**src/rtl/aes_pkg.sv**
```systemverilog
// Shared AES constants, InvMixColumns FSM state type and GF(2^8) xtime helper.
// Latency: n/a (package only).
// Backpressure: n/a (package only).
// Used by inv_mix_col, inv_mix_columns_seq and inv_mix_columns_seq_if.
// Optional feature macro consumed by users of this package: INV_MIX_FWD_EN.
package aes_pkg;

  localparam int AES_STATE_W = 128;
  localparam int AES_COL_W   = 32;
  localparam int AES_BYTE_W  = 8;
  localparam int AES_NCOLS   = AES_STATE_W / AES_COL_W;

  // Low byte of the AES field polynomial x^8 + x^4 + x^3 + x + 1.
  localparam logic [AES_BYTE_W-1:0] GF_POLY = 8'h1B;

  typedef enum logic [1:0] {
    IDLE = 2'd0,
    BUSY = 2'd1,
    DONE = 2'd2
  } imc_state_e;

  // Multiply by x (0x02) in GF(2^8).
  function automatic logic [AES_BYTE_W-1:0] xtime(input logic [AES_BYTE_W-1:0] b);
    xtime = {b[AES_BYTE_W-2:0], 1'b0} ^ (b[AES_BYTE_W-1] ? GF_POLY : 8'h00);
  endfunction

endpackage

```
**src/rtl/inv_mix_columns_seq_if.sv**
```systemverilog
// Handshake bundle for inv_mix_columns_seq: input state channel and output state channel.
// Latency: n/a (signal bundle only).
// Backpressure: valid/ready on both channels; data held by the sender until accepted.
// Signals: in_valid/in_ready/input_s (source -> block), out_valid/out_ready/output_s
// (block -> sink), plus fwd (source -> block) when INV_MIX_FWD_EN is defined.
// Modports: master = source/sink side, slave = the transform block.
interface inv_mix_columns_seq_if;
  import aes_pkg::*;

  logic                   in_valid;
  logic                   in_ready;
  logic [AES_STATE_W-1:0] input_s;
  logic                   out_valid;
  logic                   out_ready;
  logic [AES_STATE_W-1:0] output_s;
`ifdef INV_MIX_FWD_EN
  logic                   fwd;

  modport master (
    output in_valid, input_s, out_ready, fwd,
    input  in_ready, out_valid, output_s
  );

  modport slave (
    input  in_valid, input_s, out_ready, fwd,
    output in_ready, out_valid, output_s
  );
`else
  modport master (
    output in_valid, input_s, out_ready,
    input  in_ready, out_valid, output_s
  );

  modport slave (
    input  in_valid, input_s, out_ready,
    output in_ready, out_valid, output_s
  );
`endif

endinterface

```
**src/rtl/inv_mix_col.sv**
```systemverilog
// One-column AES InvMixColumns (circulant 0E 0B 0D 09), or forward MixColumns when selected.
// Latency: combinational, 0 cycles.
// Backpressure: none; pure function of its inputs.
// Ports: col_i (32-bit column, a0 in the top byte), col_o (32-bit result, same layout),
// fwd (1 = forward MixColumns 02 03 01 01) only when INV_MIX_FWD_EN is defined.
module inv_mix_col
  import aes_pkg::*;
(
`ifdef INV_MIX_FWD_EN
  input  logic                 fwd,
`endif
  input  logic [AES_COL_W-1:0] col_i,
  output logic [AES_COL_W-1:0] col_o
);

  // Element i is column byte a_i (i = 0 is the top byte of the column).
  logic [3:0][AES_BYTE_W-1:0] a, x2, x4, x8;
  logic [3:0][AES_BYTE_W-1:0] m09, m0b, m0d, m0e;
  logic [3:0][AES_BYTE_W-1:0] inv_b;

  for (genvar i = 0; i < 4; i++) begin : g_byte
    assign a[i]  = col_i[AES_COL_W-1-AES_BYTE_W*i -: AES_BYTE_W];
    assign x2[i] = xtime(a[i]);
    assign x4[i] = xtime(x2[i]);
    assign x8[i] = xtime(x4[i]);

    assign m09[i] = x8[i] ^ a[i];
    assign m0b[i] = x8[i] ^ x2[i] ^ a[i];
    assign m0d[i] = x8[i] ^ x4[i] ^ a[i];
    assign m0e[i] = x8[i] ^ x4[i] ^ x2[i];

    // Row i of the circulant is the base row rotated right by i.
    assign inv_b[i] = m0e[i] ^ m0b[(i+1)%4] ^ m0d[(i+2)%4] ^ m09[(i+3)%4];

`ifdef INV_MIX_FWD_EN
    logic [AES_BYTE_W-1:0] fwd_b;
    // 03*a = xtime(a) ^ a, so forward mode reuses the x2 stage.
    assign fwd_b = x2[i] ^ (x2[(i+1)%4] ^ a[(i+1)%4]) ^ a[(i+2)%4] ^ a[(i+3)%4];
    assign col_o[AES_COL_W-1-AES_BYTE_W*i -: AES_BYTE_W] = fwd ? fwd_b : inv_b[i];
`else
    assign col_o[AES_COL_W-1-AES_BYTE_W*i -: AES_BYTE_W] = inv_b[i];
`endif
  end

endmodule

```
**src/rtl/inv_mix_columns_seq.sv**
```systemverilog
// Column-serial AES InvMixColumns over a 128-bit state, COLS_PER_CYCLE columns per cycle.
// Latency: 4/COLS_PER_CYCLE cycles accept-to-out_valid; one state per 4/COLS_PER_CYCLE+1 cycles.
// Backpressure: result held in DONE until out_ready; in_ready only in IDLE or DONE&out_ready.
// Ports: clk, rst (sync, active-high), bus (inv_mix_columns_seq_if.slave: in_valid/in_ready/
// input_s, out_valid/out_ready/output_s, plus fwd when INV_MIX_FWD_EN is defined).
// Optional feature: INV_MIX_FWD_EN adds a per-state fwd select (forward MixColumns).
module inv_mix_columns_seq
  import aes_pkg::*;
#(
  parameter int COLS_PER_CYCLE = 1
)(
  input  logic                  clk,
  input  logic                  rst,
  inv_mix_columns_seq_if.slave  bus
);

  if (COLS_PER_CYCLE != 1 && COLS_PER_CYCLE != 2 && COLS_PER_CYCLE != 4) begin : g_bad_cfg
    $error("inv_mix_columns_seq: COLS_PER_CYCLE must be 1, 2 or 4");
  end

  localparam int         N        = COLS_PER_CYCLE;
  localparam logic [1:0] LAST_COL = 2'(AES_NCOLS - N);
  localparam logic [1:0] COL_STEP = 2'(N);

  // Column c of the state lives in packed element 3-c, so element index = ~c for a 2-bit c.
  typedef logic [AES_NCOLS-1:0][AES_COL_W-1:0] state_cols_t;

  imc_state_e  state_q, state_d;
  logic [1:0]  col_q, col_d;
  state_cols_t work_q, work_d;
  state_cols_t out_s_q, out_s_d;
  logic        out_valid_q, out_valid_d;
  logic        in_ready;
  logic        accept;
`ifdef INV_MIX_FWD_EN
  logic        fwd_q, fwd_d;
`endif

  logic [1:0]           grp_col [N];
  logic [AES_COL_W-1:0] grp_in  [N];
  logic [AES_COL_W-1:0] grp_out [N];

  for (genvar g = 0; g < N; g++) begin : g_col
    assign grp_col[g] = col_q + 2'(g);
    assign grp_in[g]  = work_q[~grp_col[g]];

    inv_mix_col u_col (
`ifdef INV_MIX_FWD_EN
      .fwd   (fwd_q),
`endif
      .col_i (grp_in[g]),
      .col_o (grp_out[g])
    );
  end

  always_comb begin
    in_ready    = !rst && ((state_q == IDLE) || ((state_q == DONE) && bus.out_ready));
    accept      = in_ready && bus.in_valid;

    state_d     = state_q;
    col_d       = col_q;
    work_d      = work_q;
    out_s_d     = out_s_q;
    out_valid_d = out_valid_q;
`ifdef INV_MIX_FWD_EN
    fwd_d       = fwd_q;
`endif

    case (state_q)
      IDLE: begin
        if (accept) begin
          work_d  = bus.input_s;
          col_d   = '0;
          state_d = BUSY;
`ifdef INV_MIX_FWD_EN
          fwd_d   = bus.fwd;
`endif
        end
      end

      BUSY: begin
        for (int g = 0; g < N; g++) begin
          work_d[~grp_col[g]] = grp_out[g];
        end
        if (col_q == LAST_COL) begin
          col_d       = '0;
          state_d     = DONE;
          out_s_d     = work_d;
          out_valid_d = 1'b1;
        end else begin
          col_d = col_q + COL_STEP;
        end
      end

      DONE: begin
        if (bus.out_ready) begin
          out_valid_d = 1'b0;
          if (accept) begin
            // Back-to-back: next state enters in the same cycle the result leaves.
            work_d  = bus.input_s;
            col_d   = '0;
            state_d = BUSY;
`ifdef INV_MIX_FWD_EN
            fwd_d   = bus.fwd;
`endif
          end else begin
            state_d = IDLE;
          end
        end
      end

      default: state_d = IDLE;
    endcase
  end

  always_ff @(posedge clk) begin
    if (rst) begin
      state_q     <= IDLE;
      col_q       <= '0;
      work_q      <= '0;
      out_s_q     <= '0;
      out_valid_q <= 1'b0;
`ifdef INV_MIX_FWD_EN
      fwd_q       <= 1'b0;
`endif
    end else begin
      state_q     <= state_d;
      col_q       <= col_d;
      work_q      <= work_d;
      out_s_q     <= out_s_d;
      out_valid_q <= out_valid_d;
`ifdef INV_MIX_FWD_EN
      fwd_q       <= fwd_d;
`endif
    end
  end

  assign bus.in_ready  = in_ready;
  assign bus.out_valid = out_valid_q;
  assign bus.output_s  = out_s_q;

endmodule

```
**src/flat_wrapper.sv**
```systemverilog
// flat-port wrapper written by rule: the top's interface ports become plain ports
module inv_mix_columns_seq_flat import aes_pkg::*;
#(
  parameter int COLS_PER_CYCLE = 1
)
  (clk, rst, bus_in_valid, bus_input_s, bus_out_ready, bus_in_ready, bus_out_valid, bus_output_s);
  inv_mix_columns_seq_if bus_i ();
  input  logic clk;
  input  logic rst;
  input wire logic [$bits(bus_i.in_valid)-1:0] bus_in_valid;
  input wire logic [$bits(bus_i.input_s)-1:0] bus_input_s;
  input wire logic [$bits(bus_i.out_ready)-1:0] bus_out_ready;
  output wire logic [$bits(bus_i.in_ready)-1:0] bus_in_ready;
  output wire logic [$bits(bus_i.out_valid)-1:0] bus_out_valid;
  output wire logic [$bits(bus_i.output_s)-1:0] bus_output_s;
  assign bus_i.in_valid = bus_in_valid;
  assign bus_i.input_s = bus_input_s;
  assign bus_i.out_ready = bus_out_ready;
  assign bus_in_ready = bus_i.in_ready;
  assign bus_out_valid = bus_i.out_valid;
  assign bus_output_s = bus_i.output_s;
  inv_mix_columns_seq #(.COLS_PER_CYCLE(COLS_PER_CYCLE)) u_core (.clk(clk), .rst(rst), .bus(bus_i));
endmodule
```
**config.mk**
```make
export PLATFORM = asap7
export DESIGN_NAME = inv_mix_columns_seq_flat
export DESIGN_NICKNAME = d
export VERILOG_FILES = /design/src/rtl/aes_pkg.sv /design/src/rtl/inv_mix_columns_seq_if.sv /design/src/rtl/inv_mix_col.sv /design/src/rtl/inv_mix_columns_seq.sv /design/src/flat_wrapper.sv
export SDC_FILE = /design/constraint.sdc
export NUM_CORES = 1
export LEC_CHECK = 0
export BUFFER_PORTS_ARGS = -buffer_cell BUFx2_ASAP7_75t_R
export CAP_MARGIN = 0
export CORE_ASPECT_RATIO = 2
export CORE_MARGIN = 0.5
export CORE_UTILIZATION = 50
export CORNER = TC
export DETAILED_ROUTE_END_ITERATION = 8
export PLACE_DENSITY = 0.72
export SLEW_MARGIN = 10
export SYNTH_ARGS = -nofsm -noshare
export SYNTH_HDL_FRONTEND = slang
export SYNTH_SLANG_ARGS = --single-unit
```
**constraint.sdc**
```tcl
# times in ps, capacitances in fF
create_clock -name clk -period 1330 [get_ports clk]
set_input_delay 66.5 -clock clk [delete_from_list [all_inputs] [get_ports clk]]
set_output_delay 66.5 -clock clk [all_outputs]
set_load 2 [all_outputs]
```
==> impl_metrics.csv, run 1 <==
group,metric,value,unit
grt,grt-ovfl-total,0,
clock_tree,holdBufCountCts,0,
final_layout,nFillCells,2558,
logic_synthesis,syn_avg_cell_area,0.1272,um2
sta,grt_setup_unrepaired,"false",
run,cap_violations,0,
clock_tree,insertion_delay,87,ps
final_layout,multi_input_area,144.1,um2
logic_synthesis,synth_cells,1903,
clock_tree,htreeDepth,1,
sta,worst_pin_slew,433.0,ps
grt,grt_util_m3,32.73,%
logic_synthesis,synthesis.area,242.0,um2
logic_synthesis,synthSimpleGateAreaFrac,15.86,%
logic_synthesis,synth-compound-area-share,28.71,%
sta,final.setup_skew,8.998,ps
sta,hold_viol,0,
floorplan,io_pins,262,
grt,use_m2,34.14,%
logic_synthesis,synth_seq_area_share,31.45,%
worst_setup_path,path_max_fanout,71,
logic_synthesis,synthFlopType,"DFFHQNx1",
logic_synthesis,synth_comb_area_leader,"compound AO/OA/AOI/OAI gates",
place,place_hpwl,5184,um
sta,maxSlewHeadroom,-35.30,%
clock_tree,postCtsSetupBuffers,0,
final_layout,nets,2179,
worst_setup_path,critPathBufInv,1,
logic_synthesis,netlist.area_leader.share,31.45,%
clock_tree,clock_sinks,261,
logic_synthesis,yosysTopAreaCell,"DFFHQNx1",
logic_synthesis,synth_seq_cells,261,
worst_setup_path,crit_chain,"BUFx3 -> NAND2x1 -> OA211x2 -> NOR2x1 -> XNOR2x2 -> XOR2x1 -> XNOR2x1 -> XOR2x2 -> XNOR2x2 -> OR2x2 -> AOI21x1",
sta,period_minus_slack,680.7,ps
status,outcome,"finished with violations",
grt,grt_pass1_wl,9996,um
floorplan,dieHeight,32.11,um
clock_tree,post_cts_resized,0,
final_layout,drive_gt1_share,44.53,%
worst_setup_path,cp_top_family,"XOR/XNOR gates",
logic_synthesis,yosys_warnings,1,
floorplan,initial_core_util,50.28,%
floorplan,design.core.area,481.2,um2
status,violations,"max-slew violations",
clock_tree,path_clk_slew,21,ps
logic_synthesis,ys_top_cells_by_area,"DFFHQNx1 (31%), OA211x2 (11%), XNOR2x2 (9.3%), NAND2x1 (8.2%), OA21x2 (5.7%)",
grt,grt_pass1_vias,15540,
routing,ant_nets,0,
logic_synthesis,synth_xor_xnor_area_share,14.98,%
worst_setup_path,path_common_cell,"XNOR2x2",
grt,grt_max_degree,118,
clock_tree,cts_buffers,14,
place,globalplace.congestion,0.6270,
logic_synthesis,synthDistinctLibCells,33,
worst_setup_path,r2r_slack,649,ps
worst_setup_path,cp.required,1396,ps
sta,setup_viol,0,
worst_setup_path,worst-setup-path-type,"reg2reg",
grt,grt_use_total,15.41,%
clock_tree,cts_tree,"built",
worst_setup_path,critical_path_arrival,747,ps
sta,max_freq,1469,MHz
final_layout,utilization,54.75,%
floorplan,rows,115,
grt,grt_busiest_layer,"M2",
logic_synthesis,synthMostInstantiatedCell,"DFFHQNx1",
place,numPortBuffers,261,
clock_tree,clk_root_buffer_cell,"BUFx8",
logic_synthesis,synth_fa_ha_area_share,0,%
routing,wl_per_cell,3.075,um
routing,routed_wl,7026,um
routing,post-route-drc-count,0,
logic_synthesis,synth-async-reset-ratio,0,%
grt,use_m4,3.977,%
clock_tree,clockBufferDepth,3,
floorplan,dieArea,531.6,um2
routing,drt-pass1-iter-count,4,
worst_hold_path,min_path_type,"in2reg",
floorplan,dieWidth,16.56,um
final_layout,synthToLayoutAreaGrowth,8.887,%
routing,drt_iter0_drc,530,
worst_setup_path,max_stage_delay,149,ps
final_layout,antenna_cells,0,
routing,num_vias,18050,
routing,via_per_inst,7.900,
sta,tns,0,ps
final_layout,register_area,76.14,um2
logic_synthesis,synth_common_cells,"DFFHQNx1 (261), NAND2x1 (228), OA211x2 (226)",
worst_setup_path,slowest_stage,"DFFHQNx3",
sta,fin_crit_sh,51.18,%
worst_setup_path,crit_path_start_kind,"flip-flop",
sta,finalMaxSlewViolations,99,
logic_synthesis,synth_nets,2035,
worst_setup_path,end_kind,"flip-flop",
## cell usage in the layout (no fill, tap or decap), types with 10 or more instances in the layout
| master | instances |
|---|---|
| AND2x2 | 33 |
| AND3x1 | 57 |
| AO21x1 | 118 |
| AO221x1 | 10 |
| AOI21x1 | 51 |
| BUFx16f | 12 |
| BUFx2 | 261 |
| BUFx3 | 12 |
| DFFHQNx1 | 260 |
| INVx1 | 221 |
| NAND2x1 | 228 |
| NOR2x1 | 42 |
| NOR2x2 | 22 |
| OA211x2 | 226 |
| OA21x2 | 135 |
| OAI21x1 | 45 |
| OR2x2 | 20 |
| OR3x1 | 22 |
| XNOR2x1 | 51 |
| XNOR2x2 | 141 |
| XOR2x2 | 25 |
## logic make-up (layout without fill, tap and decap cells)
group | count (synthesis) | count (layout)
AOI/OAI and AO/OA | 625 | 625
buffers and inverters | 372 | 524
and+or+nand+nor | 424 | 424
xor gates and xnor gates | 221 | 221
DFF | 261 | 261
## sequential cells by signal (all words and copies together) (netlist names)
| name | flops |
|---|---|
| u_core.bus.output_s | 128 |
| u_core.work_q | 128 |
| u_core.col_q | 2 |
| u_core.state_q | 2 |
| u_core.bus.out_valid | 1 |
## cell type report
class                   count  share of cell area [%]
flip-flops and latches    261                   28.90
well taps                 230                   2.546
clock buffers              22                   2.108
clock inverters             2                 0.05534
inverters                 223                   3.724
multi-input cells        1270                   54.69
repair buffers            277                   7.980
## worst register-to-register path, delay by kind of cell (launching register included)
family	cells	stage delay, ps
xor gates and xnor gates	5	212
DFF	1	149
buffers and inverters	1	126
and+or+nand+nor	3	117
AOI/OAI and AO/OA	2	56
## worst paths after layout
check,start,endpoint,cells after the start
hold / removal,bus_input_s[73],u_core.work_q[73],3
hold reg to reg,u_core.work_q[24],u_core.work_q[24],1
setup reg to reg,u_core.col_q[0],u_core.bus.output_s[2],11
setup / recovery,u_core.col_q[0],u_core.bus.output_s[2],11
## routing by layer
layer	part of all wire (%)	wire, um
M4	13	890
M2	33	2315
M7	0.028	2
M3	51	3562
M5	3.6	255
M6	0	0
## through the flow
step / cells / hold WS [ps] / worst slack, ps / cell area [um2]
2_1_floorplan: 1903 / 59.22 / 895.4 / 242.0
3_3_place_gp: 2260 / 60.98 / 682.0 / 257.3
3_5_place_dp: 2260 / 61.70 / 683.9 / 257.3
4_1_cts: 2284 / 1.500 / 679.5 / 263.0
5_1_grt: 2285 / 0.1057 / 643.6 / 263.5
6_report: 2285 / 3.795 / 649.3 / 263.5
Power of run 1 is not shown: default switching activity piles up to over one toggle a cycle in this logic, so the estimate is an artifact.
==> run 2, diff against run 1 <==
==> constraint.sdc (replaced) <==
# times in ps, capacitances in fF
create_clock -name clk -period 710 [get_ports clk]
set_input_delay 35.5 -clock clk [delete_from_list [all_inputs] [get_ports clk]]
set_output_delay 35.5 -clock clk [all_outputs]
set_load 2 [all_outputs]
==> run 2 against run 1 <==
Against the previous run: the run now ends clean; first-iteration DRC count rose by 15%; utilization rose by 2.0 points; cell count rose by 5.4%; critical path depth did not move; clock-buffer cell count fell by 1; critical path type unchanged.
==> impl_metrics.csv, run 2 (synthesis gave the netlist of run 1 again) <==
group,metric,value,unit
status,outcome,"completed",
grt,grt-ovfl-total,0,
floorplan,dieWidth,16.56,um
grt,grt_pass1_vias,15830,
clock_tree,cts_tree,"built",
clock_tree,htreeDepth,1,
routing,via_per_inst,7.724,
worst_setup_path,critical_path_arrival,640,ps
run,cap_violations,0,
routing,num_vias,18610,
power_and_ir_drop,internal_power,1.730,mW
sta,finalMaxSlewViolations,0,
clock_tree,insertion_delay,89,ps
grt,grt_max_degree,136,
worst_setup_path,crit_path_start_kind,"flip-flop",
final_layout,drive_gt1_share,47.68,%
clock_tree,clockBufferDepth,3,
sta,period_minus_slack,574.6,ps
final_layout,nFillCells,2574,
final_layout,layout_commonest_cell,"BUFx2",
worst_setup_path,crit_chain,"BUFx10 -> NAND2x1 -> OA211x2 -> NOR2x2 -> XNOR2x2 -> XNOR2x1 -> XNOR2x1 -> XNOR2x2 -> OR2x2 -> OA211x2 -> AOI211x1",
routing,drt_iter0_drc,607,
worst_setup_path,max_stage_delay,116,ps
clock_tree,cts_buffers,15,
final_layout,synthToLayoutAreaGrowth,12.91,%
power_and_ir_drop,ir_worst_vdd,0.009830,V
final_layout,design_area,273.2,um2
place,place_ws,165.6,ps
sta,maxSlewHeadroom,18.52,%
sta,worst_pin_slew,260.7,ps
worst_setup_path,slowest_stage,"DFFHQNx3",
sta,setup_slack,135.4,ps
sta,tns,0,ps
worst_hold_path,hold_path.startpoint,"bus_in_valid",
floorplan,io_pins,262,
power_and_ir_drop,seq_power_share,16.7,%
worst_setup_path,cp.required,775,ps
final_layout,antenna_cells,0,
sta,setup_viol,0,
worst_setup_path,r2r-start,"u_core.col_q[0]",
worst_setup_path,path_max_fanout,83,
grt,grt_use_total,15.51,%
sta,grt_setup_unrepaired,"false",
floorplan,dieArea,531.6,um2
worst_hold_path,min_path_type,"in2reg",
routing,routed_wl,7096,um
final_layout,layout_common_cells,"BUFx2 (377), DFFHQNx1 (260), NAND2x1 (228), OA211x2 (226), INVx1 (221)",
power_and_ir_drop,power.switching,1.708,mW
power_and_ir_drop,p_clk_share,9.4,%
clock_tree,postCtsSetupBuffers,0,
clock_tree,holdBufCountCts,112,
routing,drt-pass1-iter-count,4,
clock_tree,path_clk_slew,23,ps
clock_tree,clk_root_buffer_cell,"BUFx8",
final_layout,nets,2302,
power_and_ir_drop,pwr-share-comb,73.9,%
power_and_ir_drop,cellLeakagePower,255.3,nW
place,placed_area,258.4,um2
routing,ant_nets,0,
floorplan,dieHeight,32.11,um
power_and_ir_drop,p_sw_share,49.69,%
routing,post-route-drc-count,0,
routing,wl_per_cell,2.946,um
place,globalplace.congestion,0.6310,
power_and_ir_drop,power.density,12590,mW/mm2
grt,grt_pass1_wl,10090,um
floorplan,rows,115,
sta,hold_ws,1.854,ps
place,place_hpwl,5236,um
floorplan,design.core.area,481.2,um2
sta,hold_viol,0,
worst_setup_path,worst-setup-path-type,"reg2reg",
sta,final.setup_skew,10.44,ps
place,numPortBuffers,261,
sta,max_freq,1740,MHz
clock_tree,post_cts_resized,0,
sta,fin_crit_sh,80.93,%
worst_setup_path,cp_top_family,"XOR/XNOR gates",
worst_setup_path,critPathBufInv,1,
worst_setup_path,end_kind,"flip-flop",
worst_setup_path,crit_start,"u_core.col_q[0]",
clock_tree,clock_sinks,261,
floorplan,initial_core_util,50.28,%
run 2: cell count changes in the layout (fill, tap and decap cells not counted), sizes merged:
cell,delta
BUF,+121
CKINVDC,+1
INV,+2
run 2: power groups by stage:
stage	Sequential, mW	Clock, mW	Combinational (mW)
2_1_floorplan	0.565	0	1.93
3_3_place_gp	0.590	0	2.48
3_5_place_dp	0.590	0	2.49
4_1_cts	0.575	0.323	2.51
5_1_grt	0.575	0.334	2.58
6_report	0.575	0.324	2.54
run 2: final timing paths:
| path | endpoint | slack [ps] | depth (start not counted) |
|---|---|---|---|
| setup / recovery | u_core.work_q[24] | 135 | 11 |
| hold / removal | u_core.work_q[8] | 2 | 3 |
| setup reg to reg | u_core.work_q[24] | 135 | 11 |
| hold reg to reg | u_core.work_q[23] | 63 | 1 |
run 2: area by class of cell:
| type | instances | area (um2) | share of cell area (%) |
|---|---|---|---|
| inverters | 223 | 9.812 | 3.592 |
| multi-input cells | 1270 | 144.1 | 52.74 |
| well taps | 230 | 6.707 | 2.455 |
| flip-flops and latches | 261 | 76.14 | 27.87 |
| clock buffers | 21 | 5.263 | 1.927 |
| clock inverters | 5 | 0.8019 | 0.2935 |
| repair buffers | 399 | 30.38 | 11.12 |
run 2: tightest hold or removal path: cells and delay by family:
family,cells,cell delay (ps)
AO/OA/AOI/OAI,2,52
buffers and inverters,1,17
run 2: layer usage:
layer | global-route usage, % | share of wire (%) | wire length (um) | vias to the layer above
M1 | - | - | - | 6812
M2 | 35.74 | 34 | 2392 | 10050
M3 | 31.42 | 49 | 3457 | 1571
M4 | 3.105 | 12 | 870 | 166
M5 | 5.379 | 5.2 | 371 | 4
M6 | 0 | 0 | 0 | 4
M7 | 0 | 0.042 | 3 | -
run 2: through the flow:
stage,utilization (%),cells,power (mW)
2_1_floorplan,-,1903,2.494
3_3_place_gp,53.69,2268,3.074
3_5_place_dp,53.69,2268,3.077
4_1_cts,56.65,2406,3.404
5_1_grt,56.77,2409,3.489
6_report,56.77,2409,3.438
Note: power is estimated with default switching activity, not from simulation.
==> run 3, diff against run 2 <==
--- a/config.mk
+++ b/config.mk
@@ -5,6 +5,7 @@
 export SDC_FILE = /design/constraint.sdc
 export NUM_CORES = 1
 export LEC_CHECK = 0
+export ABC_AREA = 1
 export BUFFER_PORTS_ARGS = -buffer_cell BUFx2_ASAP7_75t_R
 export CAP_MARGIN = 0
 export CORE_ASPECT_RATIO = 2
==> constraint.sdc (replaced) <==
# times in ps, capacitances in fF
create_clock -name clk -period 530 [get_ports clk]
set_input_delay 26.5 -clock clk [delete_from_list [all_inputs] [get_ports clk]]
set_output_delay 26.5 -clock clk [all_outputs]
set_load 2 [all_outputs]
==> run 3 against run 2 <==
Against the previous run: hold slack lost 1.3 ps; cell count grew 28%; register-to-register slack lost 130 ps; sequential cell count is the same; global-route usage grew 0.87 points; die area grew 15%; synthesized cell count grew 20%; critical path type unchanged; critical endpoint is now u_core.work_q[37]; largest cell class unchanged; highest routed layer is now M5.
==> impl_metrics.csv, run 3 <==
group,metric,value,unit
status,outcome,"completed",
final_layout,layout_commonest_cell,"BUFx2",
logic_synthesis,synth_comb_area_leader,"compound AO/OA/AOI/OAI gates",
clock_tree,insertion_delay,89,ps
worst_hold_path,hold_depth,5,
routing,num_vias,22780,
run,cap_violations,0,
floorplan,rows,123,
clock_tree,cts_buffers,14,
final_layout,register_area,76.12,um2
logic_synthesis,ys_top_cells_by_area,"DFFHQNx1 (27%), XOR2x2 (11%), AOI21x1 (8.5%), NOR2x1 (8.4%), OA21x2 (5.3%)",
logic_synthesis,synth_seq_cells,261,
final_layout,antenna_cells,0,
final_layout,layout_common_cells,"BUFx2 (533), INVx1 (305), NOR2x1 (267), DFFHQNx1 (260), AOI21x1 (204)",
routing,routed_wl,8462,um
routing,post-route-drc-count,0,
worst_hold_path,min_path_type,"in2reg",
clock_tree,cts_tree,"built",
final_layout,synthToLayoutAreaGrowth,20.02,%
worst_setup_path,max_stage_delay,73,ps
worst_setup_path,critical_path_arrival,593,ps
logic_synthesis,synth-async-reset-ratio,0,%
logic_synthesis,synthSimpleGateAreaFrac,18.55,%
worst_setup_path,crit_path_start_kind,"flip-flop",
logic_synthesis,synthDistinctLibCells,38,
grt,grt_pass1_wl,12290,um
routing,drt-pass1-iter-count,4,
final_layout,design_area,335.4,um2
clock_tree,htreeDepth,1,
worst_setup_path,path_common_cell,"XOR2x2",
routing,ant_nets,0,
floorplan,dieWidth,17.72,um
grt,grt_max_degree,118,
floorplan,initial_core_util,50.59,%
logic_synthesis,netlist.area_leader.share,27.24,%
clock_tree,path_clk_slew,29,ps
logic_synthesis,synth_cells,2278,
logic_synthesis,synth_xor_xnor_area_share,12.79,%
final_layout,multi_input_area,177.1,um2
worst_setup_path,crit_chain,"INVx5 -> BUFx3 -> NAND2x1 -> AO21x1 -> NAND2x1 -> XOR2x2 -> XOR2x2 -> XOR2x2 -> XOR2x2 -> XOR2x1 -> AO21x1 -> NAND2x1 -> AOI21x1",
sta,worst_pin_slew,318.2,ps
routing,wl_per_cell,2.738,um
clock_tree,clock_sinks,261,
logic_synthesis,yosysTopAreaCell,"DFFHQNx1",
sta,maxSlewHeadroom,0.5546,%
worst_setup_path,end_kind,"flip-flop",
worst_setup_path,path_max_fanout,13,
logic_synthesis,synthFlopType,"DFFHQNx1",
final_layout,nets,2969,
sta,hold_viol,0,
place,place_hpwl,6608,um
sta,final.setup_skew,10.50,ps
clock_tree,clockBufferDepth,3,
worst_setup_path,worst-setup-path-type,"reg2reg",
worst_setup_path,slowest_stage,"DFFHQNx2",
sta,tns,0,ps
logic_synthesis,synth-compound-area-share,32.02,%
clock_tree,clk_root_buffer_cell,"BUFx8",
logic_synthesis,synthesis.area,279.4,um2
worst_setup_path,r2r_cells,13,
logic_synthesis,synth_seq_area_share,27.24,%
logic_synthesis,synth_nets,2410,
grt,grt_pass1_vias,20940,
sta,period_minus_slack,528.9,ps
final_layout,nFillCells,2916,
place,globalplace.congestion,0.6670,
place,numPortBuffers,261,
place,placed_area,308.8,um2
routing,via_per_inst,7.370,
grt,grt_use_total,16.38,%
logic_synthesis,syn_avg_cell_area,0.1227,um2
floorplan,dieArea,610.0,um2
floorplan,dieHeight,34.43,um
floorplan,io_pins,262,
sta,grt_setup_unrepaired,"false",
floorplan,design.core.area,552.3,um2
sta,max_freq,1891,MHz
final_layout,drive_gt1_share,41.23,%
logic_synthesis,yosys_warnings,1,
sta,setup_viol,0,
routing,drt_iter0_drc,306,
grt,grt-ovfl-total,0,
sta,finalMaxSlewViolations,0,
logic_synthesis,synth_fa_ha_area_share,0,%
sta,fin_crit_sh,99.80,%
logic_synthesis,synthMostInstantiatedCell,"INVx1",
worst_setup_path,cp.required,594,ps
logic_synthesis,synth_common_cells,"INVx1 (308), NOR2x1 (267), DFFHQNx1 (261)",
run 3: changes by cell type after synthesis, moves of 19 or more:
cell / delta
AND3x1: -48
AND4x1: +19
AO32x1: +45
AOI21x1: +153
AOI22x1: +84
INVx1: +86
NAND2x1: -73
NOR2x1: +225
OA211x2: -215
OAI21x1: +77
OR2x2: -19
XNOR2x1: -51
XNOR2x2: -116
XOR2x2: +162
run 3: worst max-delay path: cells and delay by family (launching register included):
family | cells | cell delay (ps)
compound gates | 3 | 80
xor+xnor | 5 | 201
buf+inv | 2 | 69
flops | 1 | 73
simple gates | 3 | 76
run 3: worst paths after layout:
check,from,end,slack (ps)
max,u_core.col_q[0],u_core.work_q[37],1
min,bus_input_s[29],u_core.work_q[29],0.5
max reg2reg,u_core.col_q[0],u_core.work_q[37],1
min reg2reg,u_core.bus.output_s[76],u_core.bus.output_s[76],58
run 3: routing by layer:
layer | wire [um] | share of wire, % | vias up | GRT usage (%)
M7 | 0 | 0 | - | 0
M6 | 0 | 0 | 0 | 0
M5 | 540 | 6.4 | 0 | 6.654
M4 | 707 | 8.4 | 257 | 2.018
M3 | 4694 | 55 | 1516 | 38.69
M2 | 2519 | 30 | 12440 | 31.30
M1 | - | - | 8573 | -
run 3: cell type report:
class | count | area share (%)
multi-input cells | 1555 | 52.81
well taps | 246 | 2.139
flip-flops and latches | 261 | 22.70
clock inverters | 3 | 0.09130
inverters | 315 | 4.187
clock buffers | 21 | 1.539
repair buffers | 690 | 16.53
run 3: stage by stage:
| stage | utilization, % | cells | setup slack (ps) | hold WS, ps |
|---|---|---|---|---|
| 6_report | 60.71 | 3091 | 1.052 | 0.5324 |
| 5_1_grt | 60.71 | 3091 | 1.432 | 0.5039 |
| 4_1_cts | 60.48 | 3085 | 8.727 | 0.3340 |
| 3_5_place_dp | 55.91 | 2790 | 8.521 | 54.65 |
| 3_3_place_gp | 55.91 | 2790 | 12.28 | 54.60 |
| 2_1_floorplan | - | 2278 | 65.18 | 35.31 |
run 3: cells by family (layout without fill, tap and decap cells):
kind of cell    Yosys count  count (layout)
xor+xnor                222             222
buf+inv                 462            1029
simple gates            556             556
flops                   261             261
compound gates          777             777
run 3: what timing repair did:
item	CTS	global route
setup buffers	0	4
endpoints found under the setup margin	0	10
endpoints found under the hold margin	149	0
hold buffers	271	0
resized for setup	0	2
Power of run 3 is left out for the same reason.
